===== src/rtl/core_pkg.sv =====
// Shared definitions for the attention-core instruction sequencer.
//   state_e       : sequencer phase enumeration
//   inst bit map  : fixed flag positions (LSB side) plus aw-dependent
//                   field offsets computed by helper functions
//   inst_width()  : total instruction word width for a given aw
package core_pkg;

  typedef enum logic [3:0] {
    S_IDLE,
    S_QWR,
    S_KWR,
    S_GAP1,
    S_KLOAD,
    S_GAP2,
    S_EXEC,
    S_GAP3,
    S_DRAIN,
    S_FIN
  } state_e;

  // Flag bits, counted from the LSB of the instruction word.
  localparam int unsigned PMEM_WR      = 0;
  localparam int unsigned PMEM_RD      = 1;
  localparam int unsigned KMEM_WR      = 2;
  localparam int unsigned KMEM_RD      = 3;
  localparam int unsigned QMEM_WR      = 4;
  localparam int unsigned QMEM_RD      = 5;
  localparam int unsigned LOAD         = 6;
  localparam int unsigned EXECUTE      = 7;
  localparam int unsigned PMEM_ADD_LSB = 8;

  function automatic int unsigned inst_width(input int unsigned aw);
    return 2 * aw + 9;
  endfunction

  function automatic int unsigned qkmem_add_lsb(input int unsigned aw);
    return PMEM_ADD_LSB + aw;
  endfunction

  function automatic int unsigned ofifo_rd_pos(input int unsigned aw);
    return 2 * aw + 8;
  endfunction

endpackage


===== src/rtl/seq_cnt.sv =====
// Loadable up-counter with terminal-count flag.
//   clk, reset : clock, synchronous active-high reset (count -> 0)
//   load       : load load_val (has priority over en)
//   load_val   : value loaded on load
//   en         : increment by one
//   last       : terminal value compared against the current count
//   cnt        : current count
//   tc         : high while cnt == last
module seq_cnt #(
  parameter int unsigned W = 4
) (
  input  logic         clk,
  input  logic         reset,
  input  logic         load,
  input  logic [W-1:0] load_val,
  input  logic         en,
  input  logic [W-1:0] last,
  output logic [W-1:0] cnt,
  output logic         tc
);

  logic [W-1:0] cnt_q;
  logic [W-1:0] cnt_d;

  always_comb begin
    cnt_d = cnt_q;
    if (load) begin
      cnt_d = load_val;
    end else if (en) begin
      cnt_d = cnt_q + W'(1);
    end
  end

  always_ff @(posedge clk) begin
    if (reset) begin
      cnt_q <= '0;
    end else begin
      cnt_q <= cnt_d;
    end
  end

  assign cnt = cnt_q;
  assign tc  = (cnt_q == last);

endmodule


===== src/rtl/core_inst_seq.sv =====
// Autonomous instruction sequencer for the attention core.
// A start pulse runs: Q write, K write, gap, K load, gap, execute, gap,
// ofifo-to-pmem drain, then a one-cycle done pulse.
//   clk, reset : clock, synchronous active-high reset
//   start      : begins a run when idle (n_q sampled then)
//   n_q        : Q vectors for the run, clamped to 2^aw
//   in_data    : Q then K vectors on a valid/ready stream
//   in_valid   : in_data valid
//   in_ready   : sequencer accepts in_data (QWR/KWR only)
//   mem_in     : registered data to core
//   inst       : registered instruction word to core
//   busy       : high while a run is in progress
//   done       : one-cycle pulse at run end
//   stall_cnt  : only with CORE_INST_SEQ_STALL_CNT_EN defined; saturating
//                count of QWR/KWR cycles without in_valid
module core_inst_seq
  import core_pkg::*;
#(
  parameter int unsigned bw  = 8,
  parameter int unsigned pr  = 8,
  parameter int unsigned col = 8,
  parameter int unsigned aw  = 4,
  parameter int unsigned gap = 10
) (
  input  logic                      clk,
  input  logic                      reset,
  input  logic                      start,
  input  logic [aw:0]               n_q,
  input  logic [pr*bw-1:0]          in_data,
  input  logic                      in_valid,
  output logic                      in_ready,
  output logic [pr*bw-1:0]          mem_in,
  output logic [inst_width(aw)-1:0] inst,
  output logic                      busy,
  output logic                      done
`ifdef CORE_INST_SEQ_STALL_CNT_EN
  ,
  output logic [15:0]               stall_cnt
`endif
);

  localparam int unsigned IW       = inst_width(aw);
  localparam int unsigned DW       = pr * bw;
  localparam int unsigned QK_LSB   = qkmem_add_lsb(aw);
  localparam int unsigned OFIFO_RD = ofifo_rd_pos(aw);
  // Phase counter must hold both n_q-1 and col+1.
  localparam int unsigned CW = ((aw + 1) > $clog2(col + 2)) ? (aw + 1) : $clog2(col + 2);
  localparam int unsigned GW = (gap > 1) ? $clog2(gap) : 1;
  localparam logic [aw:0] NQ_MAX = {1'b1, {aw{1'b0}}};

  state_e          state_q, state_d;
  logic [aw:0]     n_q_q, n_q_d;
  logic [IW-1:0]   inst_q, inst_d;
  logic [DW-1:0]   mem_in_q, mem_in_d;
  logic            busy_q, busy_d;
  logic            done_q, done_d;

  logic            ph_load, ph_en, ph_tc;
  logic [CW-1:0]   ph_last, ph_cnt;
  logic            gp_load, gp_en, gp_tc;
  logic [GW-1:0]   gp_cnt_unused;
  logic [aw-1:0]   kl_add;

  seq_cnt #(.W(CW)) u_phase_cnt (
    .clk      (clk),
    .reset    (reset),
    .load     (ph_load),
    .load_val ('0),
    .en       (ph_en),
    .last     (ph_last),
    .cnt      (ph_cnt),
    .tc       (ph_tc)
  );

  seq_cnt #(.W(GW)) u_gap_cnt (
    .clk      (clk),
    .reset    (reset),
    .load     (gp_load),
    .load_val ('0),
    .en       (gp_en),
    .last     (GW'(gap - 1)),
    .cnt      (gp_cnt_unused),
    .tc       (gp_tc)
  );

  // KLOAD drives qkmem_add = c-1 on cycle c; only the low aw bits matter
  // because c-1 never exceeds col-1.
  assign kl_add = ph_cnt[aw-1:0] - aw'(1);

  always_comb begin
    state_d  = state_q;
    n_q_d    = n_q_q;
    inst_d   = '0;
    mem_in_d = '0;
    done_d   = 1'b0;
    in_ready = 1'b0;
    ph_load  = 1'b0;
    ph_en    = 1'b0;
    ph_last  = '0;
    gp_load  = 1'b0;
    gp_en    = 1'b0;

    // The sequencer never reads pmem; the bit is kept low.
    inst_d[PMEM_RD] = 1'b0;

    case (state_q)
      S_IDLE: begin
        if (start) begin
          n_q_d   = (n_q > NQ_MAX) ? NQ_MAX : n_q;
          state_d = (n_q == '0) ? S_FIN : S_QWR;
          ph_load = 1'b1;
          gp_load = 1'b1;
        end
      end

      S_QWR, S_KWR: begin
        in_ready = 1'b1;
        ph_last  = (state_q == S_QWR) ? (CW'(n_q_q) - CW'(1)) : CW'(col - 1);
        if (in_valid) begin
          inst_d[(state_q == S_QWR) ? QMEM_WR : KMEM_WR] = 1'b1;
          inst_d[QK_LSB +: aw] = ph_cnt[aw-1:0];
          mem_in_d = in_data;
          if (ph_tc) begin
            ph_load = 1'b1;
            state_d = (state_q == S_QWR) ? S_KWR : S_GAP1;
          end else begin
            ph_en = 1'b1;
          end
        end
      end

      S_GAP1, S_GAP2, S_GAP3: begin
        if (gp_tc) begin
          gp_load = 1'b1;
          case (state_q)
            S_GAP1:  state_d = S_KLOAD;
            S_GAP2:  state_d = S_EXEC;
            default: state_d = S_DRAIN;
          endcase
        end else begin
          gp_en = 1'b1;
        end
      end

      S_KLOAD: begin
        ph_last        = CW'(col + 1);
        inst_d[LOAD]   = 1'b1;
        if (ph_cnt >= CW'(1) && ph_cnt <= CW'(col)) begin
          inst_d[KMEM_RD] = 1'b1;
        end
        if (ph_cnt >= CW'(2) && ph_cnt <= CW'(col)) begin
          inst_d[QK_LSB +: aw] = kl_add;
        end
        if (ph_tc) begin
          ph_load = 1'b1;
          state_d = S_GAP2;
        end else begin
          ph_en = 1'b1;
        end
      end

      S_EXEC: begin
        ph_last              = CW'(n_q_q) - CW'(1);
        inst_d[EXECUTE]      = 1'b1;
        inst_d[QMEM_RD]      = 1'b1;
        inst_d[QK_LSB +: aw] = ph_cnt[aw-1:0];
        if (ph_tc) begin
          ph_load = 1'b1;
          state_d = S_GAP3;
        end else begin
          ph_en = 1'b1;
        end
      end

      S_DRAIN: begin
        ph_last                    = CW'(n_q_q) - CW'(1);
        inst_d[OFIFO_RD]           = 1'b1;
        inst_d[PMEM_WR]            = 1'b1;
        inst_d[PMEM_ADD_LSB +: aw] = ph_cnt[aw-1:0];
        if (ph_tc) begin
          ph_load = 1'b1;
          state_d = S_FIN;
        end else begin
          ph_en = 1'b1;
        end
      end

      S_FIN: begin
        done_d  = 1'b1;
        state_d = S_IDLE;
      end

      default: begin
        state_d = S_IDLE;
      end
    endcase

    busy_d = (state_d != S_IDLE);
  end

  always_ff @(posedge clk) begin
    if (reset) begin
      state_q  <= S_IDLE;
      n_q_q    <= '0;
      inst_q   <= '0;
      mem_in_q <= '0;
      busy_q   <= 1'b0;
      done_q   <= 1'b0;
    end else begin
      state_q  <= state_d;
      n_q_q    <= n_q_d;
      inst_q   <= inst_d;
      mem_in_q <= mem_in_d;
      busy_q   <= busy_d;
      done_q   <= done_d;
    end
  end

  assign inst   = inst_q;
  assign mem_in = mem_in_q;
  assign busy   = busy_q;
  assign done   = done_q;

`ifdef CORE_INST_SEQ_STALL_CNT_EN
  logic [15:0] stall_q, stall_d;

  always_comb begin
    stall_d = stall_q;
    if (state_q == S_IDLE && start) begin
      stall_d = '0;
    end else if ((state_q == S_QWR || state_q == S_KWR) && !in_valid && stall_q != '1) begin
      stall_d = stall_q + 16'd1;
    end
  end

  always_ff @(posedge clk) begin
    if (reset) begin
      stall_q <= '0;
    end else begin
      stall_q <= stall_d;
    end
  end

  assign stall_cnt = stall_q;
`else
  // No stall counter in this build.
`endif

endmodule


===== config.mk =====
export PLATFORM = asap7
export DESIGN_NAME = core_inst_seq
export DESIGN_NICKNAME = d
export VERILOG_FILES = /design/src/rtl/core_pkg.sv /design/src/rtl/seq_cnt.sv /design/src/rtl/core_inst_seq.sv
export SDC_FILE = /design/constraint.sdc
export NUM_CORES = 1
export LEC_CHECK = 0
export BUFFER_PORTS_ARGS = -buffer_cell BUFx2_ASAP7_75t_R
export CAP_MARGIN = 5
export CORE_MARGIN = 2
export CORE_UTILIZATION = 55
export CORNER = BC
export DETAILED_ROUTE_END_ITERATION = 8
export GPL_TIMING_DRIVEN = 0
export PLACE_DENSITY_LB_ADDON = 0.2
export REMOVE_ABC_BUFFERS = 1
export SETUP_SLACK_MARGIN = 30.0
export SLEW_MARGIN = 30
export SYNTH_ARGS = -nofsm -noshare
export SYNTH_HDL_FRONTEND = slang
export SYNTH_SLANG_ARGS = --single-unit

===== constraint.sdc =====
# times in ps, capacitances in fF
create_clock -name clk -period 510 [get_ports clk]
set_input_delay 25.5 -clock clk [delete_from_list [all_inputs] [get_ports clk]]
set_output_delay 25.5 -clock clk [all_outputs]
set_load 1 [all_outputs]

==> flow_summary.ini, run 1 <==
[clock_network]
post-cts-setup-buffers = 0
cts_made_buffers = 9
cts.sinks = 99
holdBufCountCts = 134
cts_max_path_buffers = 2
cts_root_buf = BUFx2
clk_latency_ps = 52
htreeDepth = 3
path_clk_slew_ps = 45
post_cts_resized = 0
cts_tree = built

[synth]
yosysUniqueCellTypes = 35
postSynthCellCount = 448
async_reset_ff_share_pct = 0
ys_seq_area_share_pct = 49.1
syn-cell-area_sq_um = 58.8
syn_area_per_cell_sq_um = 0.131
ys_ff_latch = 99
yosys_warnings = 1
yosys_most_used_dff = DFFHQNx1

[floorplanning]
die_y_microns = 14.3
die_area_sq_um = 206
core_area_sq_um = 102
fp-row-count = 37
start_util_pct = 57.3
pin_count = 157
die_w_microns = 14.3

[grt]
grt_pass1_vias = 4718
overflow = 0
grt_pass1_wl_mm = 2.40
track_usage_pct = 9.07
grt_max_degree = 65

[timing]
relSlewSlack_pct = 42.4
fmax_mhz = 3010
whs_ps = 1.18
finalCriticalPeriod_ps = 332
rsz0062_at_grt = no
skew_ps = 5.63
maxSlewViolCount = 0
finalSetupViolCount = 0
tightestPinTransition_ps = 184
finalHoldViolations = 0
fin_setup_tns_ps = 0
finalCritPeriodShare_pct = 65.2

[power_and_ir_drop]
ir_worst_vdd_mv = 3.85
cellPowerDensity_nw_per_um2 = 9260
leakage_nw = 51.8

[cells_and_area]
syn2layout_area_growth_pct = 41.9
drive_above_1_share_pct = 53.8
nNetsFinal = 814
diodes = 0

[setup_path]
r2r-start = state_q[0]
rr_worst_depth = 8
arrival_ps = 374
endpoint_kind = flop
cp-startpoint = state_q[0]
start_kind = flop
cp.required_ps = 552
path_class = reg2reg
critPathMaxFanout = 15

[placed_design]
port_buffers = 155
routabilityCongestion = 0.550
dp_hpwl_mm = 1.03

[route]
drt_iter0_drc = 86
drc = 0
num_vias = 5037
wl_per_cell_microns = 2.02
dr.pass1.iters = 4
routed_via_density = 6.14
wirelength_mm = 1.65
ant_nets = 0

[min_path]
min_path_type = in2reg
whs_path_depth = 4
hold_path_startpoint = in_data[38]

[flow_run]
drv_cap = 0

[run_status]
outcome = complete, no violations
flip-flops by register name (all words and copies together), names as in the netlist:
name             cells
n_q_q                5
mem_in              64
state_q              4
inst                15
u_phase_cnt.cnt      5
busy                 1
u_gap_cnt.cnt        4
done                 1
power by group:
part / leakage [nW] / switching [mW] / internal [mW]
Sequential: 16.3 / 0.0179 / 0.330
Combinational: 34.0 / 0.122 / 0.121
Clock: 1.44 / 0.115 / 0.0666
cells in the mapped netlist, drive strengths merged (3+ instances only):
cell type  instances  share of area (%)
NAND2             11                1.8
DFFHQN            99                 49
AND2              19                2.8
OA211              7                1.4
OR2                5               0.74
OR5                3               0.60
XNOR2              8                2.2
OA31               5                1.9
AO21               6               0.89
NOR3               4                1.1
OR3                7                1.0
OAI21              7                1.4
NAND3              3                1.0
OR4                7                1.2
AO32               3               0.60
AND4               7                1.3
AOI21              3               0.60
INV               97                7.3
BUF               31                4.8
OA21              12                2.1
AND3              83                 12
NOR2              17                2.7
final cells by class:
| class | count | area, sq um |
|---|---|---|
| clock buffers | 11 | 1.21 |
| clock inverters | 5 | 0.816 |
| fillers | 416 | 19.1 |
| inverters | 97 | 4.30 |
| multi-input cells | 220 | 22.8 |
| flip-flops and latches | 99 | 28.9 |
| well taps | 74 | 2.16 |
| tie cells | 1 | 0.0437 |
| repair buffers | 313 | 23.3 |
metrics by stage:
step / power, mW / cell area [sq um] / cells / utilization, % / setup slack (ps)
6_report: 0.772 / 83.4 / 820 / 81.4 / 178
5_1_grt: 0.791 / 83.4 / 820 / 81.4 / 169
4_1_cts: 0.762 / 81.8 / 798 / 79.8 / 183
3_5_place_dp: 0.571 / 70.0 / 648 / 68.3 / 187
3_3_place_gp: 0.567 / 69.4 / 646 / 67.7 / 130
2_1_floorplan: 0.516 / 56.0 / 417 / - / 203
cells by family after synthesis:
group / synth area share (%)
other: 0.0744
and+or+nand+nor: 26.8
DFF: 49.1
AOI/OAI and AO/OA: 9.45
buffers and inverters: 12.1
xor gates and xnor gates: 2.46
layout by cell type, fill, tap and decap left out, drive strengths merged:
master / count
AOI21: 3
OR5: 3
AND3: 83
OA211: 7
AO21: 6
AND2: 19
OA31: 5
AND4: 7
CKINVDC: 1
BUF: 324
AO221: 1
NAND2: 11
DFFHQN: 99
OR3: 7
NOR2: 17
OR2: 5
OR4: 7
TIELO: 1
XOR2: 1
AO32: 3
NAND3: 3
OA21: 12
AO31: 1
OAI21: 7
NOR3: 4
XNOR2: 8
INV: 101
worst paths after layout:
kind | to | slack, ps
max | u_phase_cnt.cnt[0] | 178
min | mem_in[38] | 1
max reg2reg | u_phase_cnt.cnt[0] | 178
min reg2reg | inst[3] | 53
worst max-delay path, stage by stage (launching register included):
cell	delay (ps)
DFFHQNx1	75
INVx2	21
AND4x1	48
OA31x2	34
XNOR2x2	26
OR5x1	42
NOR2x2	30
OR3x1	21
AND3x1	18
layer usage:
| layer | part of all wire [%] | vias up | global-route usage [%] | wire [microns] |
|---|---|---|---|---|
| M1 | - | 2002 | - | - |
| M2 | 32 | 2544 | 16.3 | 524 |
| M3 | 50 | 395 | 19.2 | 824 |
| M4 | 12 | 96 | 4.75 | 196 |
| M5 | 6.5 | 0 | 3.97 | 108 |
| M6 | 0 | 0 | 0 | 0 |
| M7 | 0 | - | 0 | 0 |
No activity file was read; power rests on OpenSTA's default activity.
==> run 2: changes to the inputs <==
--- a/config.mk
+++ b/config.mk
@@ -8,7 +8,7 @@
 export BUFFER_PORTS_ARGS = -buffer_cell BUFx2_ASAP7_75t_R
 export CAP_MARGIN = 5
 export CORE_MARGIN = 2
-export CORE_UTILIZATION = 55
+export CORE_UTILIZATION = 51
 export CORNER = BC
 export DETAILED_ROUTE_END_ITERATION = 8
 export GPL_TIMING_DRIVEN = 0
==> constraint.sdc (replaced) <==
# times in ps, capacitances in fF
create_clock -name clk -period 310 [get_ports clk]
set_input_delay 15.5 -clock clk [delete_from_list [all_inputs] [get_ports clk]]
set_output_delay 15.5 -clock clk [all_outputs]
set_load 1 [all_outputs]
==> flow_summary.ini, run 2 (synthesized netlist as in run 1, its figures left out) <==
[clock_network]
cts_tree = built
cts_max_path_buffers = 2
cts_root_buf = BUFx4
cts.sinks = 99
clk_latency_ps = 50
path_clk_slew_ps = 24
cts_made_buffers = 9
htreeDepth = 3

[route]
drt-m2-wl_microns = 575
routed_via_density = 6.04
num_vias = 5354
ant_nets = 0
dr.pass1.iters = 4
drc = 0
drt_iter0_drc = 128
wl_per_cell_microns = 2.07
m3_length_microns = 931
wirelength_mm = 1.84
wl_m4_microns = 200

[cells_and_area]
drive_above_1_share_pct = 57.9
finalInstanceArea_sq_um = 88.7
diodes = 0
mostFrequentLayoutCells = BUFx2 (359), DFFHQNx1 (95), INVx1 (93)
layout_commonest_cell = BUFx2
nFillCells = 458
syn2layout_area_growth_pct = 51.0
largest_register_ffs = 64
nNetsFinal = 876

[min_path]
hold_path_startpoint = n_q[2]
hold_end = n_q_q[2]
whs_path_depth = 4
min_path_type = in2reg

[placed_design]
post_dp_cell_area_sq_um = 70.1
port_buffers = 155
dp_hpwl_mm = 1.04
routabilityCongestion = 0.530

[floorplanning]
die_area_sq_um = 217
die_y_microns = 14.7
pin_count = 157
core_area_sq_um = 112
start_util_pct = 52.5
fp-row-count = 39
die_w_microns = 14.7

[setup_path]
arrival_ps = 327
r2r-start = state_q[0]
r2r_slack_ps = 33
critPathMaxFanout = 11
rr_worst_depth = 9
cp_slowest_stage_delay_ps = 50
crit_family = simple AND/OR/NAND/NOR gates
path_buf_inv = 2
reg2reg_to = u_phase_cnt.cnt[2]
start_kind = flop
endpoint_kind = flop
crit_path_top_delay_cell = DFFHQNx2
cp_cell_sequence = INVx2 -> AND4x2 -> OA31x2 -> XNOR2x2 -> OR5x1 -> NOR2x2 -> BUFx6f -> OAI21x1 -> OA211x2
cp.required_ps = 360
path_class = reg2reg

[grt]
grt_max_degree = 65
grt_pass1_wl_mm = 2.44
overflow = 0
grt_pass1_vias = 4796
track_usage_pct = 8.95

[timing]
finalHoldViolations = 0
finalSetupViolCount = 0
maxSlewViolCount = 0
fmax_mhz = 3610
rsz0062_at_grt = yes
tightestPinTransition_ps = 112
finalCriticalPeriod_ps = 277
skew_ps = 3.67
relSlewSlack_pct = 65.0
whs_ps = 1.19
finalCritPeriodShare_pct = 89.5

[run_status]
outcome = complete, no violations

[power_and_ir_drop]
ir_worst_vdd_mv = 6.76
leakage_nw = 57.7
cellPowerDensity_nw_per_um2 = 15300

[flow_run]
drv_cap = 0
==> run 2: changes by cell type in the layout (fill, tap and decap cells not counted), moves of 2 or more <==
cell	before	now
BUFx2	320	359
BUFx3	0	11
BUFx4	0	9
BUFx6f	0	3
DFFHQNx1	99	95
DFFHQNx2	0	4
INVx3	0	2
INVx5	2	0
==> run 2: stage by stage <==
step	instances	util [%]	setup TNS (ps)	total power, mW	setup WS [ps]
3_5_place_dp	652	62.6	-60.7	0.939	-15.1
6_report	886	79.2	0	1.36	32.6
4_1_cts	815	74.4	0	1.29	31.4
3_3_place_gp	650	62.1	-208	0.932	-65.3
2_1_floorplan	417	-	0	0.849	8.76
5_1_grt	886	79.2	0	1.39	25.9
==> run 2: layout make-up <==
cell class | instances | area (sq um) | share of cell area [%]
well taps | 78 | 2.27 | 2.56
clock inverters | 6 | 0.846 | 0.953
tie cells | 1 | 0.0437 | 0.0493
inverters | 97 | 4.30 | 4.85
multi-input cells | 220 | 22.8 | 25.7
clock buffers | 10 | 1.36 | 1.53
repair buffers | 375 | 28.2 | 31.7
flip-flops and latches | 99 | 28.9 | 32.6
==> run 2: worst register-to-register path, stage delays in order, from the launching register on <==
cell and delay [ps]:
DFFHQNx2 50, INVx2 13, AND4x2 40, OA31x2 31, XNOR2x2 26, OR5x1 42, NOR2x2 24, BUFx6f 19
OAI21x1 6, OA211x2 28
==> run 2: layer usage <==
metal	part of all wire, %	global-route usage, %
M5	7.0	4.32
M7	0	0
M2	31	17.6
M6	0	0
M4	11	2.40
M3	51	19.2
==> run 2: how the worst max path moves through the flow <==
stage / start / end / slack [ps] / cells after the start
2_1_floorplan: state_q[0] / u_phase_cnt.cnt[0] / 9 / 8
3_3_place_gp: reset / inst[13] / -65 / 6
3_5_place_dp: state_q[0] / u_phase_cnt.cnt[0] / -15 / 8
4_1_cts: state_q[2] / u_phase_cnt.cnt[0] / 31 / 7
5_1_grt: state_q[0] / u_phase_cnt.cnt[2] / 26 / 9
6_report: state_q[0] / u_phase_cnt.cnt[2] / 33 / 9
==> run 2: timing repair <==
action                                 CTS  global route
cloned                                   0             0
hold buffers                           138            66
resized for setup                        5             1
setup buffers                            9             5
setup endpoints to repair               72            24
endpoints found under the hold margin   76            30
pin swaps                                0             1
==> run 2: where the power goes <==
group	total, mW	internal, mW	switching (mW)
logic	0.477	0.249	0.228
registers	0.562	0.542	0.0204
clock network	0.318	0.130	0.188
total	1.36	0.921	0.437
==> run 3: changes to the inputs <==
--- a/config.mk
+++ b/config.mk
@@ -11,7 +11,6 @@
 export CORE_UTILIZATION = 51
 export CORNER = BC
 export DETAILED_ROUTE_END_ITERATION = 8
-export GPL_TIMING_DRIVEN = 0
 export PLACE_DENSITY_LB_ADDON = 0.2
 export REMOVE_ABC_BUFFERS = 1
 export SETUP_SLACK_MARGIN = 30.0
==> flow_summary.ini, run 3 (synthesized netlist as in run 1, its figures left out) <==
[run_status]
outcome = complete, no violations

[cells_and_area]
mostFrequentLayoutCells = BUFx2 (358), DFFHQNx1 (96), INVx1 (93)
drive_above_1_share_pct = 57.3
diodes = 0
final-instance-count-excl-fill = 878
syn2layout_area_growth_pct = 49.0
largest_register_ffs = 64
layout_commonest_cell = BUFx2
nNetsFinal = 868

[floorplanning]
core_area_sq_um = 112
die_w_microns = 14.7
die_area_sq_um = 217
fp-row-count = 39
pin_count = 157
die_y_microns = 14.7
start_util_pct = 52.5

[route]
ant_nets = 0
drt_iter0_drc = 174
num_vias = 5379
wirelength_mm = 1.82
dr.pass1.iters = 4
wl_m4_microns = 216
drt-m2-wl_microns = 572
drc = 0
routed_via_density = 6.13
wl_per_cell_microns = 2.07
m3_length_microns = 899

[clock_network]
htreeDepth = 3
cts_tree = built
path_clk_slew_ps = 23
cts_root_buf = BUFx4
cts.sinks = 99
clk_latency_ps = 50
cts_made_buffers = 9
cts_max_path_buffers = 2

[setup_path]
cp.required_ps = 352
crit_family = simple AND/OR/NAND/NOR gates
r2r-start = state_q[0]
r2r_slack_ps = 36
cp-startpoint = state_q[0]
crit_path_top_delay_cell = DFFHQNx2
critPathMaxFanout = 14
endpoint_kind = flop
path_class = reg2reg
cp_slowest_stage_delay_ps = 51
arrival_ps = 316
path_buf_inv = 1
start_kind = flop
cp_cell_sequence = BUFx3 -> AND4x2 -> OA31x2 -> XNOR2x2 -> OR5x1 -> NOR2x2 -> OR3x1 -> AND3x1

[min_path]
min_path_type = in2reg
hold_path_startpoint = n_q[2]

[timing]
fmax_mhz = 3640
relSlewSlack_pct = 63.7
finalCriticalPeriod_ps = 274
tightestPinTransition_ps = 116
finalCritPeriodShare_pct = 88.5
finalHoldViolations = 0
skew_ps = 4.28
fin_setup_tns_ps = 0
maxSlewViolCount = 0
finalSetupViolCount = 0
rsz0062_at_grt = yes

[power_and_ir_drop]
ir_worst_vdd_mv = 7.61
leakage_nw = 56.0
cellPowerDensity_nw_per_um2 = 15300

[grt]
overflow = 0
grt_pass1_wl_mm = 2.42
grt_max_degree = 51
track_usage_pct = 8.74
grt_pass1_vias = 4754

[placed_design]
place_inst = 657
port_buffers = 155
routabilityCongestion = 0.543
dp_hpwl_mm = 1.08

[flow_run]
drv_cap = 0
run 3: changes by cell type in the layout (fill, tap and decap cells not counted), moves of 2 or more:
cell,change
INVx6,-2
INVx3,-2
INVx5,+3
BUFx6f,-2
BUFx3,-3
run 3: stage by stage:
step                      hold WS, ps  total power [mW]  util [%]  setup WS (ps)  cell area, sq um
after floorplan                  10.2             0.849         -           8.76              56.0
after global placement           27.5             0.942      62.7           27.9              70.2
after detailed placement         27.7             0.946      62.7           25.8              70.2
after CTS                       -26.5              1.30      73.6           32.2              82.4
after global routing             1.15              1.37      78.2           28.7              87.6
final                            1.57              1.34      78.2           35.6              87.6
run 3: where the power goes:
part | internal [mW] | leakage [nW] | switching, mW
Clock | 0.154 | 1.82 | 0.179
Combinational | 0.223 | 37.8 | 0.216
Sequential | 0.542 | 16.4 | 0.0238
Total | 0.919 | 56.0 | 0.419
run 3: what timing repair did:
item | CTS | global route
pin swaps | 0 | 2
setup buffers | 0 | 2
setup endpoints to repair | 3 | 4
gates resized for setup | 2 | 1
hold buffers | 135 | 68
hold endpoints to repair | 75 | 31
run 3: tightest hold or removal path, cell delays in order:
cell and delay (ps):
BUFx2 10, BUFx2 13, AND3x1 10, OA21x2 15
run 3: metal layers:
layer  global-route usage, %  share of wire, %
M7                         0                 0
M6                         0                 0
M5                      3.85               7.2
M4                      3.23                12
M3                      17.9                49
M2                      17.7                31
run 3: area by class of cell:
type	count	area, sq um
tap	78	2.27
clock buffer	12	1.71
timing repair buffer	367	26.9
fill	444	24.4
multi-input combinational	220	22.8
inverter	97	4.30
sequential	99	28.9
clock inverter	4	0.656
tie	1	0.0437
run 3: worst paths after layout:
path | end | cells past startpoint
hold / removal | n_q_q[2] | 4
setup reg to reg | u_phase_cnt.cnt[0] | 8
setup / recovery | u_phase_cnt.cnt[0] | 8
hold reg to reg | inst[3] | 1
